[src/rtl/demux_pkg.sv]
// demux_pkg: shared constants, select type and one-hot decode for the 1-to-4 stream demux.
package demux_pkg;
    localparam int NUM_CH = 4;
    localparam int SEL_W  = 2;

    typedef logic [SEL_W-1:0] sel_t;

    function automatic logic [NUM_CH-1:0] onehot(input sel_t s);
        return NUM_CH'(1) << s;
    endfunction
endpackage

[src/rtl/demux_slot.sv]
// demux_slot: one-entry registered output slot with valid/ready handshake.
module demux_slot #(
    parameter int DATA_W = 8
) (
    input  logic              clk,
    input  logic              rst_n,
    input  logic              flush,
    input  logic              fill,
    input  logic [DATA_W-1:0] fill_data,
    input  logic              ready,
    output logic              valid,
    output logic [DATA_W-1:0] data,
    output logic              can_fill
);
    assign can_fill = !valid || ready;

    // fill beats drain so a simultaneous fill/drain keeps valid high at full rate
    always_ff @(posedge clk) begin
        if (!rst_n) begin
            valid <= 1'b0;
            data  <= '0;
        end else if (flush) begin
            valid <= 1'b0;
        end else if (fill) begin
            valid <= 1'b1;
            data  <= fill_data;
        end else if (ready) begin
            valid <= 1'b0;
        end
    end
endmodule

[src/rtl/demux4_stream.sv]
// demux4_stream: routes each accepted word to one of four independently backpressured slots.
module demux4_stream
    import demux_pkg::*;
#(
    parameter int DATA_W = 8
) (
    input  logic                          clk,
    input  logic                          rst_n,
    input  logic                          in_valid,
    output logic                          in_ready,
    input  logic [DATA_W-1:0]             in_data,
    input  logic [SEL_W-1:0]              in_sel,
    input  logic                          flush,
    output logic [NUM_CH-1:0]             out_valid,
    input  logic [NUM_CH-1:0]             out_ready,
    output logic [NUM_CH-1:0][DATA_W-1:0] out_data,
    output logic                          busy
);
    logic [NUM_CH-1:0] hot;
    logic [NUM_CH-1:0] can_fill;

    assign hot      = onehot(sel_t'(in_sel));
    assign in_ready = !flush && can_fill[in_sel];
    assign busy     = |out_valid;

    for (genvar g = 0; g < NUM_CH; g++) begin : g_slot
        demux_slot #(.DATA_W(DATA_W)) u_slot (
            .clk      (clk),
            .rst_n    (rst_n),
            .flush    (flush),
            .fill     (in_valid && in_ready && hot[g]),
            .fill_data(in_data),
            .ready    (out_ready[g]),
            .valid    (out_valid[g]),
            .data     (out_data[g]),
            .can_fill (can_fill[g])
        );
    end
endmodule

[config.mk]
export PLATFORM = asap7
export DESIGN_NAME = demux4_stream
export DESIGN_NICKNAME = d
export VERILOG_FILES = /design/src/rtl/demux_pkg.sv /design/src/rtl/demux_slot.sv /design/src/rtl/demux4_stream.sv
export SDC_FILE = /design/constraint.sdc
export NUM_CORES = 1
export LEC_CHECK = 0
export ABC_AREA = 1
export BUFFER_PORTS_ARGS = -buffer_cell BUFx2_ASAP7_75t_R
export CAP_MARGIN = 20
export CORE_UTILIZATION = 59
export CORNER = BC
export CTS_BUF_LIST = BUFx16f_ASAP7_75t_R
export CTS_CLUSTER_DIAMETER = 30
export DETAILED_ROUTE_END_ITERATION = 10
export PLACE_DENSITY_LB_ADDON = 0.25
export SYNTH_ARGS = -nofsm -noshare
export SYNTH_HDL_FRONTEND = slang
export SYNTH_SLANG_ARGS = --single-unit
[constraint.sdc]
# times in ps, capacitances in fF
create_clock -name clk -period 400 [get_ports clk]
set_input_delay 20 -clock clk [delete_from_list [all_inputs] [get_ports clk]]
set_output_delay 20 -clock clk [all_outputs]
set_load 5 [all_outputs]
==> results of run 1 <==
-- layer usage --
layer / vias up / track usage [%] / routed length [um] / part of all wire (%)
M5: 0 / 3.654 / 28 / 5.5
M1: 801 / - / - / -
M7: - / 0 / 0 / 0
M4: 38 / 3.736 / 41 / 8.1
M2: 1024 / 16.00 / 191 / 38
M6: 0 / 0 / 0 / 0
M3: 84 / 15.56 / 244 / 48
-- cells in the mapped netlist --
library cell / n
INVx2_ASAP7_75t_R: 2
AOI21x1_ASAP7_75t_R: 37
NOR2x2_ASAP7_75t_R: 1
NOR2x1_ASAP7_75t_R: 7
OAI21x1_ASAP7_75t_R: 32
BUFx4f_ASAP7_75t_R: 3
OR2x2_ASAP7_75t_R: 1
NAND3x1_ASAP7_75t_R: 32
OR4x1_ASAP7_75t_R: 1
DFFHQNx1_ASAP7_75t_R: 36
NOR3x2_ASAP7_75t_R: 1
AND2x2_ASAP7_75t_R: 1
BUFx6f_ASAP7_75t_R: 3
NAND2x2_ASAP7_75t_R: 3
NAND2x1_ASAP7_75t_R: 7
INVx1_ASAP7_75t_R: 46
BUFx2_ASAP7_75t_R: 19
-- final cells by class --
cell class	count	area, um2	share of cell area [%]
Clock buffer	5	1.604	4.508
Clock inverter	3	0.1750	0.4918
Inverter	48	2.129	5.984
Multi-Input combinational cell	123	15.56	43.73
Sequential cell	36	10.50	29.51
Tap cell	52	1.516	4.262
Timing Repair Buffer	56	4.097	11.52
-- kinds of logic after synthesis --
group,count (synthesis),share of synthesized area [%]
AO/OA/AOI/OAI,69,26.51
buffers and inverters,73,14.17
flip-flops,36,34.58
AND/OR/NAND/NOR,54,24.74
-- stage by stage --
stage,hold WS [ps],instance area (um2)
detailed placement,43.54,33.80
finish,11.29,35.58
CTS,10.64,35.58
global route,11.57,35.58
floorplan,28.68,30.36
global placement,43.16,33.80
-- placed cells by master, fill, tap and decap left out, drive strengths merged --
cell type,n
OAI21,32
DFFHQN,36
INV,51
NOR3,1
AND2,1
OR4,1
NOR2,8
OR2,1
AOI21,37
NAND3,32
BUF,61
NAND2,10
-- worst reg2reg max path: cells and delay by family, from the launching register on --
kind	cells	stage delay, ps
flip-flops	1	38
AND/OR/NAND/NOR	4	149
AO/OA/AOI/OAI	2	23
-- power groups by stage --
stage	Sequential (mW)	Clock, mW	Combinational [mW]
finish	0.142	0.176	0.0484
global route	0.142	0.181	0.0505
CTS	0.142	0.176	0.0488
detailed placement	0.145	0	0.0487
global placement	0.145	0	0.0485
floorplan	0.145	0	0.0430
-- sequential cells by signal, summed over array words and instances (netlist names) --
| signal | count |
|---|---|
| g_slot.u_slot.data | 32 |
| g_slot.u_slot.valid | 4 |
-- worst paths after layout --
check                              to  slack, ps
max          g_slot[1].u_slot.data[2]        168
max reg2reg  g_slot[1].u_slot.data[2]        181
min reg2reg  g_slot[1].u_slot.data[4]         44
min            g_slot[2].u_slot.valid         11
==> impl_metrics.json, run 1 <==
{
  "netlist_instances": 232,
  "swShare_pct": 26.47,
  "routabilityCongestion": 0.4944,
  "pre_cts_slack_ps": 138.0,
  "syn_nets": 250,
  "total_leakage_power_nw": 21.75,
  "initial_utilization_pct": 60.66,
  "timing.final.max_slew_violations": 0,
  "h-tree-depth": 2,
  "dr.pass1.iters": 3,
  "peak_ir_drop_on_the_vdd_network_v": 0.003091,
  "cts.reportedPaths.clkPinSlew_ps": 8,
  "endpoint_kind": "flop",
  "final_core_utilization_pct": 71.10,
  "final_cells": 323,
  "worst_clock_skew_ps": 1.747,
  "timing.setup.critical_path_class": "input port to flop",
  "vias": 1947,
  "synth.largest_area_cell": "DFFHQNx1_ASAP7_75t_R",
  "postSynthAreaPerCell_um2": 0.1308,
  "period_minus_slack_ps": 231.6,
  "ys_ff_latch": 36,
  "power.total_mw": 0.3662,
  "critPathRequiredTime_ps": 423,
  "via_count_of_the_first_global_routing_pass": 1929,
  "post-route-worst-setup-slack_ps": 168.4,
  "setup_violations": 0,
  "hold_path_startpoint": "out_ready[2]",
  "post_route_cells_drive_above_1_share_pct": 26.57,
  "crit_chain": "BUFx2 > INVx1 > NOR2x1 > NAND2x1 > NAND2x2 > NOR3x2 > NAND3x1 > AOI21x1",
  "post_cts.repair.setup_buffers": 0,
  "timing.final.crit_share_pct": 57.91,
  "cp_slowest_stage_delay_ps": 68,
  "drcViolationCount": 0,
  "crit_start": "in_sel[1]",
  "finalWirelength_um": 506,
  "core_um2": 50.04,
  "row_count": 26,
  "min_delay_worst_type": "input port to flop",
  "initialDrtViolationCount": 19,
  "post_synth_main_area_contributors": "DFFHQNx1_ASAP7_75t_R, NAND3x1_ASAP7_75t_R, AOI21x1_ASAP7_75t_R",
  "ant_nets": 0,
  "clk_root_buffer_cell": "BUFx16f_ASAP7_75t_R",
  "slew_at_the_pin_with_the_worst_max_slew_slack_ps": 183.7,
  "die_y_um": 9.172,
  "timing.hold.worst_path_depth": 4,
  "area.growth.synth_to_final_pct": 17.19,
  "achievable-frequency_ghz": 4.317,
  "post_cts_resize_count": 0,
  "drt-wirelength-per-cell_um": 1.567,
  "global_route.overflow_total": 0,
  "antenna_cells_inserted": 0,
  "dp.final_hpwl_um": 386.7,
  "grt_setup_unrepaired": "false",
  "hold_viol": 0,
  "cpMaxStageDelayCell": "NOR3x2_ASAP7_75t_R",
  "timing.critical_path.max_delay_family": "simple AND/OR/NAND/NOR gates",
  "synth_cell_types": 17,
  "clkPwrFrac_pct": 48.0,
  "crit-reg2reg-launch": "g_slot[0].u_slot.valid",
  "worstSetupStartpointType": "input port",
  "groute.usage.overall_pct": 7.981,
  "share_seq_of_total_power_pct": 38.8,
  "place_inst": 315,
  "die_width_um": 9.172,
  "final.setup.tns_ps": 0,
  "worstPathMaxFanout": 36,
  "grt_pass1_wl_um": 862,
  "power_report.internal_total_mw": 0.2693,
  "reg2reg_depth": 6,
  "clock_sinks": 36,
  "worst-endpoint-arrival_ps": 254,
  "cts_buffer_depth": 2,
  "quantity_of_i_o_buffers_inserted_on_ports": 55,
  "cts_hold_repair.buffers": 0,
  "post_drt_via_cell_ratio": 6.028,
  "synthesis.yosys.warnings": 1,
  "combinationalPowerShare_pct": 13.2,
  "timing.max_cap.violations": 0,
  "netlist_area_um2": 30.36,
  "power.density_cell_area_mw_per_mm2": 10290,
  "tritoncts.num_buffers": 5,
  "worstPathBufferInverterCount": 2,
  "max-slew-margin-rel_pct": 42.59,
  "outcome": "finished, final reports clean",
  "clk-insertion-delay-late_ps": 31,
  "grt_max_degree": 37,
  "number_of_inserted_filler_cells_in_the_final_layout": 283,
  "tritoncts": "built",
  "synthDominantCellAreaShare_pct": 34.58,
  "power_switching_mw": 0.09692,
  "yosysSeqAreaShare_pct": 34.58,
  "finish.net_count": 288,
  "ios": 56,
  "timing.critical_path.depth": 8,
  "die_area_um2": 84.13
}
No activity file was read; power rests on OpenSTA's default activity.
==> run 2: changes to the inputs <==
CORE_UTILIZATION = 49   (was 59)
clock period = 190 ps   (was 400 ps; I/O delays follow)
==> run 2 against run 1 <==
Sequential power increased by 110%. Worst hold slack got worse by 11 ps. Register-to-register slack got worse by 160 ps. Setup slack worse by 150 ps. Final cell count rose by 4.6%. Clock power rose by 110%. First-iteration DRC count increased to 2.6 times the previous value. Die area grew 16%. Largest cell class unchanged. Largest power group unchanged.
==> impl_metrics.json, run 2 (same netlist as run 1, synthesis figures left out) <==
{
  "m4WireLength_um": 46,
  "post_route_cells_drive_above_1_share_pct": 29.79,
  "globalRoutem2Util_pct": 15.86,
  "via_count_of_the_first_global_routing_pass": 1914,
  "global_route.overflow_total": 0,
  "grt_util_m4_pct": 3.100,
  "global_route.peak_usage_layer": "M2",
  "flip_flop_count_of_the_largest_register_after_layout": 32,
  "hold_viol": 0,
  "endpoint_kind": "flop",
  "largest_register": "g_slot.u_slot.data",
  "total_leakage_power_nw": 22.76,
  "reg2reg_depth": 7,
  "routabilityCongestion": 0.5127,
  "worst-endpoint-arrival_ps": 188,
  "quantity_of_i_o_buffers_inserted_on_ports": 55,
  "die_y_um": 9.870,
  "timing.max_cap.violations": 0,
  "cp_slowest_stage_delay_ps": 40,
  "timing.final.crit_share_pct": 89.11,
  "post_cts.repair.setup_buffers": 0,
  "timing.hold.worst_path_depth": 4,
  "cts.reportedPaths.clkPinSlew_ps": 8,
  "outcome": "finished, final reports clean",
  "dr.pass1.iters": 3,
  "ff2ff_setup_slack_ps": 21,
  "min_delay_worst_type": "input port to flop",
  "cpMaxStageDelayCell": "DFFHQNx1_ASAP7_75t_R",
  "drcViolationCount": 0,
  "row_count": 28,
  "hold_path_startpoint": "out_ready[1]",
  "clock_sinks": 36,
  "slew_at_the_pin_with_the_worst_max_slew_slack_ps": 130.3,
  "power.density_cell_area_mw_per_mm2": 21230,
  "finish.net_count": 299,
  "worstPathMaxFanout": 14,
  "antenna_cells_inserted": 0,
  "hold_slack_ps": 0.3855,
  "ios": 56,
  "finalWirelength_um": 536,
  "drt-wirelength-per-cell_um": 1.586,
  "period_minus_slack_ps": 169.3,
  "grt_pass1_wl_um": 888,
  "worstSetupStartpointType": "flop",
  "clk-insertion-delay-late_ps": 32,
  "timing.setup.critical_path_class": "flop to flop",
  "groute.usage.overall_pct": 7.181,
  "crit-reg2reg-launch": "g_slot[1].u_slot.valid",
  "grt_max_degree": 33,
  "layout_commonest_cell": "BUFx2_ASAP7_75t_R",
  "worst_clock_skew_ps": 2.447,
  "commonest_non_fill_non_tap_cells_in_the_layout": "BUFx2_ASAP7_75t_R, INVx1_ASAP7_75t_R, AOI21x1_ASAP7_75t_R, DFFHQNx1_ASAP7_75t_R",
  "initialDrtViolationCount": 49,
  "dp.final_hpwl_um": 418.2,
  "post_drt_via_cell_ratio": 5.822,
  "area.growth.synth_to_final_pct": 21.28,
  "grt_util_m3_pct": 13.64,
  "core_um2": 59.19,
  "critPathRequiredTime_ps": 209,
  "cts_hold_repair.buffers": 2,
  "clk_root_buffer_cell": "BUFx16f_ASAP7_75t_R",
  "crit_chain": "NOR2x1 > NAND2x1 > NAND2x2 > NOR3x2 > BUFx6f > NAND3x1 > AOI21x1",
  "whs_endpoint": "g_slot[1].u_slot.valid",
  "cts_buffer_depth": 2,
  "die_area_um2": 97.42,
  "achievable-frequency_ghz": 5.907,
  "tritoncts": "built",
  "post_cts_resize_count": 0,
  "tritoncts.num_buffers": 5,
  "m2Wirelength_um": 217,
  "largest_registers": "g_slot.u_slot.data (32), g_slot.u_slot.valid (4)",
  "worst_r2r_endpoint": "g_slot[2].u_slot.data[5]",
  "vias": 1968,
  "max-slew-margin-rel_pct": 59.28,
  "timing.final.max_slew_violations": 0,
  "grt_setup_unrepaired": "false",
  "die_width_um": 9.870,
  "ant_nets": 0,
  "initial_utilization_pct": 51.28,
  "m3RoutedLength_um": 251,
  "final.setup.tns_ps": 0,
  "setup_violations": 0,
  "h-tree-depth": 2,
  "peak_ir_drop_on_the_vdd_network_v": 0.006121
}
==> run 2: cell type report <==
type,count,area [um2]
clock buffer,5,1.604
sequential,36,10.50
fill,342,22.38
tap,56,1.633
timing repair buffer,67,5.205
inverter,48,2.129
multi-input combinational,123,15.56
clock inverter,3,0.1895
==> run 2: how the worst max path moves through the flow <==
| stage | startpoint | endpoint | slack (ps) | cells past startpoint |
|---|---|---|---|---|
| floorplan | g_slot[0].u_slot.valid | g_slot[0].u_slot.data[1] | 25 | 8 |
| global route | g_slot[1].u_slot.valid | g_slot[2].u_slot.data[5] | 13 | 7 |
| finish | g_slot[1].u_slot.valid | g_slot[2].u_slot.data[5] | 21 | 7 |
| CTS | g_slot[1].u_slot.valid | g_slot[2].u_slot.data[5] | 22 | 7 |
| global placement | g_slot[1].u_slot.valid | g_slot[2].u_slot.data[5] | 24 | 8 |
| detailed placement | g_slot[1].u_slot.valid | g_slot[2].u_slot.data[5] | 23 | 8 |
==> run 2: where the power goes <==
| group | switching [mW] | total (mW) | leakage [nW] | internal [mW] |
|---|---|---|---|---|
| Clock | 0.128 | 0.373 | 1.74 | 0.245 |
| Sequential | 0.00169 | 0.299 | 5.93 | 0.297 |
| Combinational | 0.0792 | 0.110 | 15.1 | 0.0312 |
| Total | 0.209 | 0.782 | 22.8 | 0.573 |
==> run 2: per-stage QoR <==
stage / cell area (um2) / worst slack (ps) / utilization, % / cells / total power [mW]
3_5_place_dp: 34.88 / 22.78 / 58.92 / 328 / 0.4157
2_1_floorplan: 30.36 / 24.76 / - / 232 / 0.3959
3_3_place_gp: 34.88 / 24.39 / 58.92 / 328 / 0.4154
6_report: 36.81 / 20.70 / 62.19 / 338 / 0.7816
4_1_cts: 36.81 / 22.43 / 62.19 / 338 / 0.7854
5_1_grt: 36.81 / 13.15 / 62.19 / 338 / 0.7986
==> run 2: worst max-delay path, delay by kind of cell, from the launching register on <==
kind / cells / cell delay, ps
compound gates: 1 / 10
buf+inv: 1 / 25
flops: 1 / 40
simple gates: 5 / 75
==> run 2: routing by layer <==
layer  vias up  part of all wire (%)
M1         823                     -
M2        1026                    40
M3          86                    47
M4          33                   8.6
M5           0                   3.7
M6           0                     0
M7           -                     0
